**config.mk**
```make
export PLATFORM = ihp-sg13g2
export DESIGN_NAME = div_unit
export DESIGN_NICKNAME = d
export VERILOG_FILES = /design/src/rtl/div_unit.sv
export SDC_FILE = /design/constraint.sdc
export NUM_CORES = 1
export LEC_CHECK = 0
export ABC_AREA = 1
export BUFFER_PORTS_ARGS = -buffer_cell sg13g2_buf_2
export CORE_ASPECT_RATIO = 1.4
export CORE_UTILIZATION = 40
export CTS_CLUSTER_DIAMETER = 50
export DETAILED_ROUTE_END_ITERATION = 10
export GPL_TIMING_DRIVEN = 1
export PLACE_DENSITY = 0.59
export SETUP_SLACK_MARGIN = 0.3
export SLEW_MARGIN = 20
export SYNTH_ARGS = -nofsm -noshare
export SYNTH_HDL_FRONTEND = slang
export SYNTH_SLANG_ARGS = --single-unit
```
**constraint.sdc**
```tcl
create_clock -name clk -period 3.8 [get_ports clk]
set_input_delay 0.76 -clock clk [delete_from_list [all_inputs] [get_ports clk]]
set_output_delay 0.76 -clock clk [all_outputs]
set_load 0.01 [all_outputs]
```
**src/rtl/div_unit.sv**
```systemverilog
// Iterative RV32M divide/remainder unit (DIV, DIVU, REM, REMU).
// Radix-2 restoring division that produces one quotient bit per cycle.
// Uses a start/busy/done handshake. Division by zero and signed overflow
// are resolved as soon as the operation is accepted, so they finish in one cycle.
module div_unit #(
    parameter int N = 32
) (
    input  logic         clk,
    input  logic         rst,
    input  logic         start,
    input  logic         kill,
    input  logic [1:0]   op,
    input  logic [N-1:0] A,
    input  logic [N-1:0] B,
    output logic         busy,
    output logic         done,
    output logic [N-1:0] result
);

    localparam int CNT_W = $clog2(N + 1);

    typedef enum logic [1:0] {
        IDLE = 2'd0,
        CALC = 2'd1,
        DONE = 2'd2
    } state_t;

    state_t state_reg, state_next;

    logic [CNT_W-1:0] cnt_reg, cnt_next;
    // rem_reg holds the partial remainder.
    // quo_reg starts as the dividend magnitude; quotient bits are shifted in from the right.
    logic [N-1:0] rem_reg, rem_next;
    logic [N-1:0] quo_reg, quo_next;
    logic [N-1:0] dvs_reg, dvs_next;
    logic [N-1:0] result_reg, result_next;
    logic         sel_rem_reg, sel_rem_next;
    logic         neg_q_reg, neg_q_next;
    logic         neg_r_reg, neg_r_next;

    // ------------------------------------------------------------------
    // Operand preparation, evaluated on the raw inputs at acceptance.
    // ------------------------------------------------------------------
    logic [N-1:0] min_neg;
    logic         is_signed;
    logic         sign_a;
    logic         sign_b;
    logic         b_zero;
    logic         overflow;
    logic [N-1:0] mag_a;
    logic [N-1:0] mag_b;

    // The most negative N-bit value (1 followed by zeros), built bit by bit.
    for (genvar gi = 0; gi < N; gi++) begin : g_min_neg
        assign min_neg[gi] = (gi == N - 1);
    end

    // Magnitude conversion; the most negative value maps to unsigned 2^(N-1).
    always_comb begin
        is_signed = ~op[0];
        sign_a    = is_signed & A[N-1];
        sign_b    = is_signed & B[N-1];
        mag_a     = sign_a ? (N'(0) - A) : A;
        mag_b     = sign_b ? (N'(0) - B) : B;
        b_zero    = (B == '0);
        overflow  = is_signed & (A == min_neg) & (&B);
    end

    // ------------------------------------------------------------------
    // One restoring-division step.
    // ------------------------------------------------------------------
    logic [N:0]   shift_val;
    logic [N:0]   trial_diff;
    logic         q_bit;
    logic [N-1:0] step_rem;
    logic [N-1:0] step_quo;
    logic [N-1:0] fix_quo;
    logic [N-1:0] fix_rem;

    // Shift in the next dividend bit, then do an (N+1)-bit trial subtraction.
    // The sign bit of the difference decides whether to keep it (restoring step).
    // The remainder is always below the divisor, so the shifted value is below
    // twice the divisor. The difference therefore always fits in N+1 signed bits.
    always_comb begin
        shift_val  = {rem_reg, quo_reg[N-1]};
        trial_diff = shift_val - {1'b0, dvs_reg};
        q_bit      = ~trial_diff[N];
        step_rem   = q_bit ? trial_diff[N-1:0] : shift_val[N-1:0];
        step_quo   = {quo_reg[N-2:0], q_bit};
        fix_quo    = neg_q_reg ? (N'(0) - step_quo) : step_quo;
        fix_rem    = neg_r_reg ? (N'(0) - step_rem) : step_rem;
    end

    // ------------------------------------------------------------------
    // Control: next-state and datapath-next logic.
    // ------------------------------------------------------------------
    logic accept;

    // Accept or reject start, run iterations, and apply sign fix-up on the final step.
    always_comb begin
        state_next   = state_reg;
        cnt_next     = cnt_reg;
        rem_next     = rem_reg;
        quo_next     = quo_reg;
        dvs_next     = dvs_reg;
        result_next  = result_reg;
        sel_rem_next = sel_rem_reg;
        neg_q_next   = neg_q_reg;
        neg_r_next   = neg_r_reg;
        // kill cancels a coincident start; start is ignored while in CALC.
        accept       = start & ~kill & (state_reg != CALC);

        case (state_reg)
            IDLE, DONE: begin
                state_next = IDLE;
                if (accept) begin
                    sel_rem_next = op[1];
                    if (b_zero) begin
                        state_next  = DONE;
                        result_next = op[1] ? A : '1;
                    end else if (overflow) begin
                        state_next  = DONE;
                        result_next = op[1] ? '0 : A;
                    end else begin
                        state_next = CALC;
                        cnt_next   = CNT_W'(N);
                        rem_next   = '0;
                        quo_next   = mag_a;
                        dvs_next   = mag_b;
                        neg_q_next = sign_a ^ sign_b;
                        neg_r_next = sign_a;
                    end
                end
            end
            CALC: begin
                if (kill) begin
                    // Abandon the operation; result keeps its previous value.
                    state_next = IDLE;
                end else begin
                    rem_next = step_rem;
                    quo_next = step_quo;
                    cnt_next = cnt_reg - CNT_W'(1);
                    if (cnt_reg == CNT_W'(1)) begin
                        state_next  = DONE;
                        result_next = sel_rem_reg ? fix_rem : fix_quo;
                    end
                end
            end
            default: begin
                state_next = IDLE;
            end
        endcase
    end

    // Register all state; reset overrides everything, including an operation in CALC.
    always_ff @(posedge clk) begin
        if (rst) begin
            state_reg   <= IDLE;
            cnt_reg     <= '0;
            rem_reg     <= '0;
            quo_reg     <= '0;
            dvs_reg     <= '0;
            result_reg  <= '0;
            sel_rem_reg <= 1'b0;
            neg_q_reg   <= 1'b0;
            neg_r_reg   <= 1'b0;
        end else begin
            state_reg   <= state_next;
            cnt_reg     <= cnt_next;
            rem_reg     <= rem_next;
            quo_reg     <= quo_next;
            dvs_reg     <= dvs_next;
            result_reg  <= result_next;
            sel_rem_reg <= sel_rem_next;
            neg_q_reg   <= neg_q_next;
            neg_r_reg   <= neg_r_next;
        end
    end

    // Outputs are decoded directly from registered state.
    always_comb begin
        busy   = (state_reg != IDLE);
        done   = (state_reg == DONE);
        result = result_reg;
    end

endmodule

```
==> results of run 1 <==
## power by group through the flow
stage / registers, mW / logic, mW / clock network (mW)
after global routing: 2.11 / 0.987 / 1.93
after CTS: 2.11 / 0.846 / 1.85
final: 2.11 / 0.906 / 1.84
after detailed placement: 2.12 / 0.675 / 0
after floorplan: 2.10 / 0.456 / 0
after global placement: 2.12 / 0.667 / 0
## stage by stage
stage | instance area, sq um | worst slack [ns] | hold slack, ns | utilization | cells
4_1_cts | 30800 | -0.375 | 0.301 | 0.591 | 2655
2_1_floorplan | 22500 | -0.111 | 0.277 | - | 1944
5_1_grt | 31900 | -1.10 | 0.314 | 0.613 | 2715
6_report | 31900 | -0.941 | 0.297 | 0.613 | 2715
3_5_place_dp | 25200 | -0.667 | 0.295 | 0.484 | 2277
3_3_place_gp | 25200 | -0.470 | 0.288 | 0.484 | 2274
## cells in the final DEF (no fill, tap or decap), drive strengths merged, types with 23 or more instances in the layout
master / Yosys / final
nand2b: 25 / 25
inv: 200 / 211
nand3: 85 / 85
a21oi: 267 / 267
dfrbpq: 139 / 139
tiehi: 1 / 139
nor2: 201 / 201
nor2b: 23 / 23
xor2: 24 / 24
nor3: 53 / 53
a22oi: 36 / 36
nand2: 283 / 283
xnor2: 43 / 43
buf: 145 / 905
o21ai: 213 / 213
## worst max path at each step
stage | startpoint | to | slack [ns] | cells past startpoint
2_1_floorplan | A[1] | quo_reg[21]$_SDFFE_PP0P_ | -0.11 | 39
3_3_place_gp | B[1] | result[9]$_SDFFE_PP0P_ | -0.47 | 39
3_5_place_dp | B[1] | rem_reg[11]$_SDFFE_PP0P_ | -0.67 | 41
4_1_cts | dvs_reg[1]$_SDFFE_PP0P_ | result[29]$_SDFFE_PP0P_ | -0.38 | 49
5_1_grt | A[0] | quo_reg[15]$_SDFFE_PP0P_ | -1.10 | 53
6_report | A[0] | quo_reg[15]$_SDFFE_PP0P_ | -0.94 | 53
## timing repair
item                                   4_1_cts  5_1_grt
setup endpoints to repair                  138      138
resized for setup                          195      160
setup buffers                              318       60
pin swaps                                   96       72
endpoints found under the hold margin        0        0
## critical path, delay by kind of cell
family | cells | cell delay [ns]
and+or+nand+nor | 12 | 1.17
buffers and inverters | 38 | 2.77
AOI/OAI and AO/OA | 3 | 0.28
## cell families (layout without fill, tap and decap cells)
group	Yosys count	after routing
simple gates	714	714
compound gates	540	540
buf+inv	345	1116
flops	139	139
xor+xnor	67	67
other cells	1	139
## layer usage
layer | vias to the layer above | GRT usage | wire (um)
Metal4 | 11 | 0.0184 | 6810
Metal1 | 7721 | - | -
Metal2 | 6710 | 0.299 | 34100
Metal3 | 746 | 0.152 | 23100
Metal5 | - | 0 | 78
## final cells by class
type / count / area [sq um] / share of cell area
Multi-Input combinational cell: 1321 / 12700 / 0.400
Timing Repair Buffer: 856 / 8570 / 0.269
Sequential cell: 139 / 6820 / 0.214
Clock buffer: 49 / 1500 / 0.0472
Inverter: 200 / 1180 / 0.0371
Tie cell: 139 / 1010 / 0.0316
Clock inverter: 11 / 59.9 / 0.00188
==> results.cfg, run 1 <==
[clock_tree]
numCtsBuffers = 49
cts_tree = built
hold_buffers = 0
clkTransAtPathRegs_ns = 0.03
htreeDepth = 5
ctsLongestPathBuffers = 3
cts_sinks = 139
clkLatencyLatePin_ns = 0.38
cts_root_buf = buf_8

[synth]
ys_seq_elements = 139
synthTopCellsByArea = dfrbpq_1 32%, a21oi_1 11%, o21ai_1 9.1%
synth_cell_type_count = 33
synth_most_common_cell = a21oi_1
synth_top_area_frac = 0.322
synthTopCellsByCount = 265 x a21oi_1, 253 x nand2_1, 213 x o21ai_1
synth_area_leader_cell = dfrbpq_1
syn_inst = 1806
synth_compound_area_frac = 0.240
muxShareOfSynthArea = 0
synth_xor_area_frac = 0.0460
syn_area_sq_um = 21100
yosys_warnings = 1
seq_area_frac_synth = 0.322
synth_simple_gate_area_frac = 0.281
synth_comb_area_leader = simple AND/OR/NAND/NOR gates
ys.flop_type = dfrbpq_1
avgSynthCellArea_sq_um = 11.7

[pwr]
switchingPower_mw = 1.11
ir_drop_mv = 5.43
p_leak_nw = 1470
p_seq_frac = 0.434
pwr-share-clk = 0.379
combPwrFrac = 0.187
power.total_mw = 4.85
switching_share = 0.228
internal_power_mw = 3.75
power_density_nw_per_um2 = 152

[floorplanning]
die_h_um = 307
num_rows = 71
pin_count = 104
die_w_um = 229
taps = 0
initial_utilization = 0.406
die_area_sq_um = 70400
coreArea_sq_um = 52000

[timing]
rsz0062_at_grt = yes
fin_skew_ns = 0.0105
slew_headroom = 0.865
finalHoldViolCount = 0
tightest_slew_ns = 0.338
drv_slew = 0
setup_violations = 138
period_share = 1.25
setup_ws_ns = -0.941
tns_ns = -65.48
period_minus_slack_ns = 4.74
drv_fanout = 1
fmax_mhz = 211

[worst_setup_path]
critPathCaptureType = flip-flop
crit_path_frequent_cell = buf_1
r2r_end = result[23]$_SDFFE_PP0P_
cp.arrival_ns = 4.99
cp_max_fo = 2
cp.required_ns = 4.05
worstRegToRegCells = 53
reg2reg_slack_ns = -0.76
rr_startpoint = dvs_reg[1]$_SDFFE_PP0P_
crit_path_top_delay_cell = nand3_1
critical-path-max-stage-delay_ns = 0.13
critPathLaunchType = primary input
crit_type = in2reg

[routing]
routedWlPerCell_um = 23.6
vias = 15200
detail-route-antenna-nets = 0
vias_per_cell = 5.59
wirelength_um = 64100
drtIter0Drc = 1149
drc = 0
dr.pass1.iters = 5

[finish]
nNetsFinal = 2776
num_antenna_cells = 0
fillers = 2882
drive_gt1_frac = 0.208
areaGrowthSynthToFinish_pct = 50.9

[placement]
place_hpwl_um = 43900
numPortBuffers = 103
gp_congestion = 0.498

[global_routing]
overflow = 0
grt_pass1_vias = 14000
antenna_found_initial = 0
grt_start_max_net_pins = 17
grt_use_total = 0.113
grt_pass1_wl_um = 92400

[hold_path]
hold_end = dvs_reg[25]$_SDFFE_PP0P_
hold_class = reg2reg
holdCritStartpoint = dvs_reg[25]$_SDFFE_PP0P_
whs_path_depth = 2

[outcome]
status = complete, but fails checks
violations = fanout limit, setup timing

[job]
max_cap_violations = 0
(Power assumes the default switching activity.)
==> run 2: changes to the inputs <==
==> constraint.sdc (replaced) <==
create_clock -name clk -period 3.8 [get_ports clk]
set_input_delay 0.38 -clock clk [delete_from_list [all_inputs] [get_ports clk]]
set_output_delay 0.38 -clock clk [all_outputs]
set_load 0.01 [all_outputs]
==> results.cfg, run 2 (same netlist as run 1, synthesis figures left out) <==
[finish]
num_antenna_cells = 0
nNetsFinal = 2559
final_common_cell = buf_1
multi_input_area_sq_um = 12500
utilization = 0.573
drive_gt1_frac = 0.186
areaGrowthSynthToFinish_pct = 41.0
ff_latch_area_sq_um = 6820
final_cell_mix = 422 x buf_1, 213 x o21ai_1, 210 x a21oi_1
fillers = 3019

[global_routing]
grt_pass1_wl_um = 86000
overflow = 0
busiest_layer = Metal2
gr-usage-metal2 = 0.268
antenna_found_initial = 0
use_metal4 = 0.00426
use_metal3 = 0.157
grt_pass1_vias = 13300
grt_start_max_net_pins = 17
grt_use_total = 0.105

[timing]
period_share = 1.17
setup_ws_ns = -0.650
drv_slew = 0
rsz0062_at_grt = yes
drv_fanout = 1
finalHoldViolCount = 0
slew_headroom = 0.837
fin_hold_ws_ns = 0.218
fmax_mhz = 225
tightest_slew_ns = 0.408
period_minus_slack_ns = 4.45
fin_skew_ns = 0.00842
setup_violations = 28

[hold_path]
whs_path_depth = 2
holdCritStartpoint = rst
hold_end = rem_reg[15]$_SDFFE_PP0P_
hold_class = in2reg

[routing]
routedWlPerCell_um = 23.4
detail-route-antenna-nets = 0
vias_per_cell = 5.71
wirelength_um = 58500
drc = 0
vias = 14300
drtIter0Drc = 979
dr.pass1.iters = 5

[worst_setup_path]
worstRegToRegCells = 50
critPathLaunchType = flip-flop
cp_max_fo = 5
r2r_end = result[22]$_SDFFE_PP0P_
rr_startpoint = dvs_reg[1]$_SDFFE_PP0P_
cp.arrival_ns = 4.70
crit_path_frequent_cell = buf_1
critical-path-max-stage-delay_ns = 0.20
crit_type = reg2reg
reg2reg_slack_ns = -0.65
cp.required_ns = 4.05
crit_path_top_delay_cell = nand3b_1
critPathCaptureType = flip-flop

[clock_tree]
numCtsBuffers = 49
htreeDepth = 5
clkLatencyLatePin_ns = 0.38
clkTransAtPathRegs_ns = 0.03
cts_tree = built
ctsLongestPathBuffers = 3
cts_sinks = 139
cts_root_buf = buf_8

[job]
max_cap_violations = 0

[floorplanning]
taps = 0
die_h_um = 307
die_area_sq_um = 70400
initial_utilization = 0.406
die_w_um = 229
pin_count = 104
coreArea_sq_um = 52000
num_rows = 71

[placement]
gp_congestion = 0.489
numPortBuffers = 103
pre_cts_ws_ns = -0.438
place_hpwl_um = 44800

[pwr]
power_density_nw_per_um2 = 163
ir_drop_mv = 4.97
p_leak_nw = 1570

[outcome]
violations = fanout limit, setup timing
status = complete, but fails checks
[run 2: how the worst max path moves through the flow]
stage,start,end,depth (start not counted)
2_1_floorplan,dvs_reg[0]$_SDFFE_PP0P_,result[31]$_SDFFE_PP0P_,48
6_report,dvs_reg[1]$_SDFFE_PP0P_,result[22]$_SDFFE_PP0P_,50
3_3_place_gp,dvs_reg[1]$_SDFFE_PP0P_,result[26]$_SDFFE_PP0P_,48
3_5_place_dp,rem_reg[0]$_SDFFE_PP0P_,result[30]$_SDFFE_PP0P_,49
4_1_cts,dvs_reg[0]$_SDFFE_PP0P_,result[22]$_SDFFE_PP0P_,46
5_1_grt,dvs_reg[1]$_SDFFE_PP0P_,result[31]$_SDFFE_PP0P_,53
[run 2: area by class of cell]
| cell class | instances | share of cell area |
|---|---|---|
| clock inverter | 11 | 0.00201 |
| timing repair buffer | 639 | 0.225 |
| clock buffer | 49 | 0.0505 |
| inverter | 200 | 0.0393 |
| tie | 139 | 0.0339 |
| sequential | 139 | 0.229 |
| multi-input combinational | 1321 | 0.420 |
[run 2: through the flow]
| step | total power, mW | cell area [sq um] | setup TNS (ns) | instances |
|---|---|---|---|---|
| 2_1_floorplan | 2.54 | 22200 | 0 | 1944 |
| 5_1_grt | 5.02 | 29800 | -28.90 | 2498 |
| 6_report | 4.84 | 29800 | -14.78 | 2498 |
| 3_5_place_dp | 2.77 | 24900 | -16.86 | 2264 |
| 4_1_cts | 4.67 | 27700 | -5.21 | 2455 |
| 3_3_place_gp | 2.76 | 24900 | -14.60 | 2263 |
[run 2: metal layers]
layer / part of all wire / routed length [um] / vias to the layer above
Metal5: 0 / 0 / -
Metal4: 0.068 / 3950 / 0
Metal3: 0.41 / 23900 / 547
Metal2: 0.52 / 30700 / 6428
Metal1: - / - / 7279
[run 2: report_power, final]
| group | internal (mW) | switching [mW] |
|---|---|---|
| clock | 1.26 | 0.561 |
| sequential | 2.06 | 0.0438 |
| combinational | 0.435 | 0.482 |
[run 2: critical path, delay by kind of cell (launching register included)]
family	cells	cell delay (ns)
AND/OR/NAND/NOR	14	1.35
AO/OA/AOI/OAI	5	0.51
buffers and inverters	31	2.26
flip-flops	1	0.18
[run 2: repair_timing]
| action | in CTS | in global routing |
|---|---|---|
| resized for setup | 65 | 208 |
| hold buffers | 0 | 0 |
| pin swaps | 37 | 96 |
| setup buffers | 131 | 43 |
| endpoints found under the setup margin | 62 | 137 |
==> run 3: changes to the inputs <==
--- a/config.mk
+++ b/config.mk
@@ -12,7 +12,6 @@
 export CTS_CLUSTER_DIAMETER = 50
 export DETAILED_ROUTE_END_ITERATION = 10
 export GPL_TIMING_DRIVEN = 1
-export PLACE_DENSITY = 0.59
 export SETUP_SLACK_MARGIN = 0.3
 export SLEW_MARGIN = 20
 export SYNTH_ARGS = -nofsm -noshare
==> results.cfg, run 3 (same netlist as run 1, synthesis figures left out) <==
[outcome]
status = complete, but fails checks
violations = fanout limit, setup timing

[routing]
wirelength_um = 61700
vias_per_cell = 5.78
vias = 15000
detail-route-antenna-nets = 0
routedWlPerCell_um = 23.8
drc = 0
dr.pass1.iters = 5
drtIter0Drc = 1249

[timing]
fin_skew_ns = 0.00839
slew_headroom = 0.779
rsz0062_at_grt = yes
tightest_slew_ns = 0.553
fmax_mhz = 220
period_share = 1.20
setup_ws_ns = -0.752
setup_violations = 36
finalHoldViolCount = 0
drv_slew = 0
drv_fanout = 1
period_minus_slack_ns = 4.55

[placement]
numPortBuffers = 103
place_hpwl_um = 44500
gp_congestion = 0.498
dpl-instance-area_sq_um = 24700

[global_routing]
grt_pass1_vias = 13700
grt_start_max_net_pins = 17
antenna_found_initial = 0
overflow = 0
grt_pass1_wl_um = 90000
grt_use_total = 0.109

[finish]
areaGrowthSynthToFinish_pct = 42.7
nNetsFinal = 2649
num_antenna_cells = 0
drive_gt1_frac = 0.172
final_common_cell = buf_1
final_cell_mix = 523 x buf_1, 228 x a21oi_1, 213 x o21ai_1
fin_area_sq_um = 30200

[clock_tree]
cts_root_buf = buf_8
numCtsBuffers = 49
cts_sinks = 139
cts_tree = built
htreeDepth = 5
clkTransAtPathRegs_ns = 0.03
hold_buffers = 0
clkLatencyLatePin_ns = 0.38
ctsLongestPathBuffers = 3

[worst_setup_path]
reg2reg_slack_ns = -0.75
critPathCaptureType = flip-flop
r2r_end = result[24]$_SDFFE_PP0P_
critical-path-max-stage-delay_ns = 0.18
rr_startpoint = dvs_reg[1]$_SDFFE_PP0P_
crit_start = dvs_reg[1]$_SDFFE_PP0P_
cp.required_ns = 4.05
worstRegToRegCells = 54
cp.arrival_ns = 4.80
crit_path_frequent_cell = buf_1
cp_max_fo = 4
crit_path_top_delay_cell = dfrbpq_2
crit_type = reg2reg
critPathLaunchType = flip-flop

[pwr]
p_leak_nw = 1560
power.total_mw = 4.87
ir_drop_mv = 14.0
power_density_nw_per_um2 = 162

[hold_path]
hold_end = rem_reg[15]$_SDFFE_PP0P_
hold_class = in2reg
whs_path_depth = 2
holdCritStartpoint = rst

[floorplanning]
die_h_um = 307
num_rows = 71
coreArea_sq_um = 52000
die_area_sq_um = 70400
die_w_um = 229
pin_count = 104
initial_utilization = 0.406
taps = 0

[job]
max_cap_violations = 0
run 3: worst max-delay path by stage:
stage | slack, ns | end
2_1_floorplan | 0.11 | result[31]$_SDFFE_PP0P_
3_3_place_gp | -0.24 | result[29]$_SDFFE_PP0P_
3_5_place_dp | -0.34 | result[29]$_SDFFE_PP0P_
4_1_cts | -0.21 | result[19]$_SDFFE_PP0P_
5_1_grt | -1.10 | result[3]$_SDFFE_PP0P_
6_report | -0.75 | result[24]$_SDFFE_PP0P_
run 3: per-stage QoR:
stage,setup TNS (ns),setup slack (ns),utilization,hold slack (ns),cells
2_1_floorplan,0,0.113,-,0.277,1944
3_3_place_gp,-8.97,-0.244,0.475,0.289,2250
6_report,-18.90,-0.752,0.580,0.226,2588
3_5_place_dp,-24.75,-0.339,0.475,0.292,2251
4_1_cts,-3.53,-0.208,0.541,0.197,2522
5_1_grt,-47.49,-1.10,0.580,0.198,2588
run 3: layout make-up:
class                      instances  area, sq um
inverter                         200         1170
fill                            2930        21900
clock buffer                      49         1500
timing repair buffer             729         7140
multi-input combinational       1321        12500
tie                              139         1010
clock inverter                    11         59.9
sequential                       139         6820
run 3: timing repair:
item,4_1_cts,5_1_grt
pin swaps,32,92
gates resized for setup,60,184
setup endpoints to repair,117,138
setup buffers,211,66
run 3: power by group:
part           internal (mW)  total (mW)  switching [mW]
combinational          0.429       0.925           0.496
clock                   1.26        1.84           0.582
sequential              2.06        2.11          0.0465
run 3: worst max-delay path, delay by kind of cell, from the launching register on:
kind	cells	cell delay [ns]
simple gates	19	1.54
compound gates	3	0.27
xor+xnor	1	0.12
buf+inv	31	2.31
flops	1	0.18
run 3: per-layer routing:
layer	wire, um	part of all wire	global-route usage
Metal2	31500	0.51	0.282
Metal3	24500	0.40	0.159
Metal4	5660	0.092	0.00857
Metal5	44	0.00071	0
